### src/rtl/muldiv_sequencer.sv
// rtl/muldiv_sequencer.sv - iterative RV32M multiply/divide sequencer for the EX stage
module muldiv_sequencer #(
  parameter int XLEN = 32
) (
  input  logic            clk,
  input  logic            reset,
  input  logic            start,
  input  logic [2:0]      funct3,
  input  logic [XLEN-1:0] op_a,
  input  logic [XLEN-1:0] op_b,
  output logic            stall,
  output logic            busy,
  output logic            done,
  output logic [XLEN-1:0] result
);

  localparam int CW = $clog2(XLEN) + 1;
  localparam logic [CW-1:0]   CNT_LOAD = CW'(XLEN - 1);
  localparam logic [CW-1:0]   CNT_ONE  = CW'(1);
  localparam logic [XLEN-1:0] MIN_NEG  = {1'b1, {(XLEN-1){1'b0}}};
  localparam logic [XLEN-1:0] ALL_ONES = {XLEN{1'b1}};

  typedef enum logic [1:0] {
    S_IDLE = 2'b00,
    S_CALC = 2'b01,
    S_FIX  = 2'b10,
    S_DONE = 2'b11
  } state_t;

  state_t state, state_nxt;

  // latched operation context
  logic [2:0]        op_q;
  logic              negate_q;
  logic [XLEN-1:0]   addend_q;   // multiplicand magnitude, or divisor magnitude
  logic [2*XLEN-1:0] prod_q;     // product, or {partial remainder, dividend/quotient}
  logic [CW-1:0]     cnt_q;
  logic [XLEN-1:0]   result_q;

  // decode of the incoming request
  logic            in_div, in_signed_a, in_signed_b, sign_a, sign_b, negate_in;
  logic            div_zero, div_ovf, special;
  logic [XLEN-1:0] mag_a, mag_b, special_val;

  assign in_div      = funct3[2];
  assign in_signed_a = (funct3 == 3'b001) | (funct3 == 3'b010) |
                       (funct3 == 3'b100) | (funct3 == 3'b110);
  assign in_signed_b = (funct3 == 3'b001) | (funct3 == 3'b100) | (funct3 == 3'b110);
  assign sign_a      = in_signed_a & op_a[XLEN-1];
  assign sign_b      = in_signed_b & op_b[XLEN-1];
  assign mag_a       = sign_a ? -op_a : op_a;
  assign mag_b       = sign_b ? -op_b : op_b;
  // the remainder takes the dividend's sign; everything else the product/quotient sign
  assign negate_in   = (funct3 == 3'b110) ? sign_a : (sign_a ^ sign_b);

  assign div_zero    = in_div & (op_b == '0);
  assign div_ovf     = in_div & ~funct3[0] & (op_a == MIN_NEG) & (op_b == ALL_ONES);
  assign special     = div_zero | div_ovf;
  // funct3[1] separates REM/REMU from DIV/DIVU
  assign special_val = div_zero ? (funct3[1] ? op_a : ALL_ONES)
                                : (funct3[1] ? '0 : op_a);

  // shared adder: shift-add for multiply, trial subtract for restoring divide
  logic            is_div_q, sub_neg;
  logic [XLEN:0]   shifted, lhs, rhs, sum;
  logic [2*XLEN-1:0] prod_step;

  assign is_div_q = op_q[2];
  assign shifted  = {prod_q[2*XLEN-1:XLEN], prod_q[XLEN-1]};
  assign lhs      = is_div_q ? shifted : {1'b0, prod_q[2*XLEN-1:XLEN]};
  assign rhs      = is_div_q ? ~{1'b0, addend_q}
                             : (prod_q[0] ? {1'b0, addend_q} : '0);
  assign sum      = lhs + rhs + {{XLEN{1'b0}}, is_div_q};
  assign sub_neg  = sum[XLEN];
  assign prod_step = is_div_q
                   ? {(sub_neg ? shifted[XLEN-1:0] : sum[XLEN-1:0]), prod_q[XLEN-2:0], ~sub_neg}
                   : {sum, prod_q[XLEN-1:1]};

  // sign correction: a signed high product needs the full-width negate
  logic [2*XLEN-1:0] prod_fix;
  logic              pick_lo;
  logic [XLEN-1:0]   pick, fix_val;

  assign prod_fix = (negate_q & ~is_div_q) ? -prod_q : prod_q;
  assign pick_lo  = (op_q == 3'b000) | (op_q == 3'b100) | (op_q == 3'b101);
  assign pick     = pick_lo ? prod_fix[XLEN-1:0] : prod_fix[2*XLEN-1:XLEN];
  assign fix_val  = (negate_q & is_div_q) ? -pick : pick;

  // state register
  always_ff @(posedge clk or posedge reset) begin
    if (reset) state <= S_IDLE;
    else       state <= state_nxt;
  end

  // next-state selection
  always_comb begin
    state_nxt = state;
    case (state)
      S_IDLE: if (start) state_nxt = special ? S_DONE : S_CALC;
      S_CALC: if (cnt_q == '0) state_nxt = S_FIX;
      S_FIX:  state_nxt = S_DONE;
      S_DONE: state_nxt = S_IDLE;
      default: state_nxt = S_IDLE;
    endcase
  end

  // status outputs decoded from state
  always_comb begin
    stall = 1'b0;
    busy  = 1'b0;
    done  = 1'b0;
    case (state)
      S_IDLE: stall = start & ~reset;
      S_CALC: begin stall = 1'b1; busy = 1'b1; end
      S_FIX:  begin stall = 1'b1; busy = 1'b1; end
      S_DONE: done = 1'b1;
      default: ;
    endcase
  end

  // operand capture, iteration and result write
  always_ff @(posedge clk or posedge reset) begin
    if (reset) begin
      op_q     <= '0;
      negate_q <= 1'b0;
      addend_q <= '0;
      prod_q   <= '0;
      cnt_q    <= '0;
      result_q <= '0;
    end else begin
      case (state)
        S_IDLE: if (start) begin
          op_q     <= funct3;
          negate_q <= negate_in;
          addend_q <= in_div ? mag_b : mag_a;
          prod_q   <= {{XLEN{1'b0}}, (in_div ? mag_a : mag_b)};
          cnt_q    <= CNT_LOAD;
          if (special) result_q <= special_val;
        end
        S_CALC: begin
          prod_q <= prod_step;
          if (cnt_q != '0) cnt_q <= cnt_q - CNT_ONE;
        end
        S_FIX:  result_q <= fix_val;
        default: ;
      endcase
    end
  end

  assign result = result_q;

endmodule
### config.mk
export PLATFORM = ihp-sg13g2
export DESIGN_NAME = muldiv_sequencer
export DESIGN_NICKNAME = d
export VERILOG_FILES = /design/src/rtl/muldiv_sequencer.sv
export SDC_FILE = /design/constraint.sdc
export NUM_CORES = 1
export LEC_CHECK = 0
export BUFFER_PORTS_ARGS = -buffer_cell sg13g2_buf_2
export CAP_MARGIN = 25
export CORE_UTILIZATION = 30
export DETAILED_ROUTE_END_ITERATION = 8
export PLACE_DENSITY = 0.41
export SYNTH_ARGS = -nofsm -noshare
export SYNTH_HDL_FRONTEND = slang
export SYNTH_SLANG_ARGS = --single-unit
### constraint.sdc
create_clock -name clk -period 9.3 [get_ports clk]
set_input_delay 1.86 -clock clk [delete_from_list [all_inputs] [get_ports clk]]
set_output_delay 1.86 -clock clk [all_outputs]
set_load 0.1 [all_outputs]
==> impl_metrics.ini <==
[setup_path]
crit_path_frequent_cell = buf_1
rr_worst_depth = 22
worstSetupEndpointType = flip-flop
start_kind = input pin
cp.required_ns = 9.49
startpoint = op_b[0]
slowest_delay_ns = 0.33
path_cells = buf_2, nor4_2, nand4_1, nor4_2, nand3_1, nor4_2, nor2b_2, nand3_1, nor3_2, nand4_1, nor4_2, o21ai_1, buf_1, buf_1, buf_1, buf_1, buf_1, buf_1, buf_1, nor3_1, nor3_1, a21oi_1
r2r_end = prod_q[40]$_DFFE_PP0P_
path_class = in2reg
r2r_setup_slack_ns = 4.29
reg2reg_from = prod_q[0]$_DFFE_PP0P_
slowest_stage = nand4_1
crit_end = result[13]$_DFFE_PP0P_
arrival_ns = 5.57
cp_max_fo = 8

[flow_run]
cap_violations = 0

[power]
p_leak_nw = 4371
p_per_area_nw_per_um2 = 196.0
ir_drop_mv = 4.980

[yosys]
syn_nets = 2495
synth.distinct_cells = 41
synth_area_leaders = dfrbpq_1 (23%), o21ai_1 (7.6%), mux2_1 (6.6%)
synth_warnings = 1
synth_top_area_cell = dfrbpq_1
synth_area_um2 = 30110
avgSynthCellArea_um2 = 12.42
synth_top_cell_area_share_pct = 22.78
synth-xor-area-share_pct = 10.27
ys_ff_latch = 140
synthFlopType = dfrbpq_1
synth_mux_area_share_pct = 6.629
synth-compound-area-share_pct = 19.16
synth.most_common_cell = o21ai_1
yosysSeqAreaShare_pct = 22.78
synth_comb_area_leader = simple AND/OR/NAND/NOR gates
ys_top_cells_by_count = o21ai_1 (253), nand2_1 (241), a21oi_1 (210), buf_1 (210), nor2_1 (198)
yosys.area_share.simple_pct = 27.34
synth_cells = 2425

[clock_network]
numCtsBuffers = 49
clockBufferDepth = 3
cts-root-buf = buf_16
cts_resized = 0
clk_latency_ns = 0.32
cts_hold_buffers = 0
htreeDepth = 5
cts_tree = built
cts_setup_buffers = 0
cts.clk_slew.worst_paths_ns = 0.02
cts_sinks = 140

[placed_design]
gp_congestion = 0.5161
placement.cell_area_um2 = 29040
portBuffers = 104
hpwl_um = 72070

[detailed_routing]
metal3_length_um = 41310
avgRoutedWirePerCell_um = 35.28
ant_nets = 0
viasPerCell = 6.761
drc = 0
drt_first_pass_iters = 5
vias = 16720
wl_um = 87250
metal4WireLength_um = 3186
drt_iter0_drc = 996
wl_metal2_um = 42710

[sta]
setup_viol = 0
finalHoldViolCount = 0
finalCritPeriodShare_pct = 57.78
period_minus_slack_ns = 5.373
finClkSkew_ns = 0.02344
rsz0062_at_grt = no
drv_fanout = 1
fin_tns_setup_ns = 0
timing.fmax_ghz = 0.1861
slew_violations = 0
worst_pin_slew_ns = 0.7104
slew_headroom_pct = 71.67

[finish]
finalInstanceArea_um2 = 31330
drive_gt1_share_pct = 7.481
finalNetCount = 2533
synthToLayoutAreaGrowth_pct = 4.056
insertedDiodeCount = 0

[floorplan]
num_tap_cells = 0
ioPinCount = 105
core_um2 = 99240
dieArea_um2 = 123800
num_rows = 83
die_w_um = 351.8
initial_core_util_pct = 30.34
fp.dieH_um = 351.8

[global_routing]
antenna_found_initial = 0
grt_overflow = 0
grt_max_degree = 17
grt_pass1_vias = 16580
grt_pass1_wl_um = 127100
grt_usage_pct = 9.218

[status]
failed_checks = fanout limit
status = complete, but fails checks

[min_path]
hold_class = reg2reg
[how the worst min path moves through the flow]
stage,startpoint,endpoint,depth (start not counted)
global route,addend_q[11]$_DFFE_PP0P_,addend_q[11]$_DFFE_PP0P_,2
CTS,addend_q[11]$_DFFE_PP0P_,addend_q[11]$_DFFE_PP0P_,2
floorplan,cnt_q[4]$_DFFE_PP0P_,cnt_q[4]$_DFFE_PP0P_,2
global placement,addend_q[11]$_DFFE_PP0P_,addend_q[11]$_DFFE_PP0P_,2
finish,cnt_q[4]$_DFFE_PP0P_,cnt_q[4]$_DFFE_PP0P_,2
detailed placement,cnt_q[4]$_DFFE_PP0P_,cnt_q[4]$_DFFE_PP0P_,2
[layer usage]
metal | track usage, % | vias up | part of all wire, %
Metal5 | 0 | - | 0.044
Metal4 | 0.06146 | 6 | 3.7
Metal3 | 15.71 | 436 | 47
Metal2 | 21.58 | 7936 | 49
Metal1 | - | 8341 | -
[registers in the layout, summed over array words and instances (netlist names)]
register  flops
op_q          3
addend_q     32
state         2
prod_q       64
cnt_q         6
result       32
negate_q      1
[power by group]
| group | internal [mW] | total [mW] | switching (mW) |
|---|---|---|---|
| combinational | 1.34 | 3.55 | 2.21 |
| sequential | 1.27 | 1.52 | 0.253 |
| clock | 0.767 | 1.07 | 0.299 |
[critical path: cells and delay by family]
| family | cells | cell delay [ns] |
|---|---|---|
| AND/OR/NAND/NOR | 12 | 2.24 |
| AO/OA/AOI/OAI | 2 | 0.31 |
| buffers and inverters | 8 | 1.14 |
[final cells by class]
type | instances | area (um2)
fill | 6818 | 67910
multi-input combinational | 1851 | 19090
sequential | 140 | 6858
timing repair buffer | 336 | 2627
clock buffer | 49 | 2223
inverter | 85 | 468.1
clock inverter | 12 | 65.32
[stage by stage]
step / power [mW] / cells / setup slack [ns] / hold WS, ns / utilization (%)
detailed placement: 5.071 / 2412 / 3.662 / 0.2847 / 29.26
floorplan: 4.426 / 2425 / 4.283 / 0.2678 / -
global route: 6.602 / 2473 / 3.657 / 0.3124 / 31.57
finish: 6.140 / 2473 / 3.927 / 0.2879 / 31.57
global placement: 5.068 / 2412 / 3.770 / 0.2745 / 29.26
CTS: 6.156 / 2473 / 4.042 / 0.2901 / 31.57
[cell families (layout without fill, tap and decap cells)]
group,after synthesis,after routing
AO/OA/AOI/OAI,588,588
XOR/XNOR,213,213
multiplexers,110,110
AND/OR/NAND/NOR,940,940
buffers and inverters,434,482
flip-flops,140,140
[cell usage in the layout (no fill, tap or decap), drive strengths merged, types with 59 or more instances in the layout]
master | Yosys | final
inv | 85 | 97
o21ai | 253 | 253
a21oi | 210 | 210
nor2 | 199 | 199
buf | 349 | 385
and2 | 64 | 64
nand3 | 59 | 59
dfrbpq | 140 | 140
nor3 | 124 | 124
xor2 | 81 | 81
nand2 | 244 | 244
xnor2 | 132 | 132
mux2 | 110 | 110
nand2b | 59 | 59
Note: power is estimated with default switching activity, not from simulation.
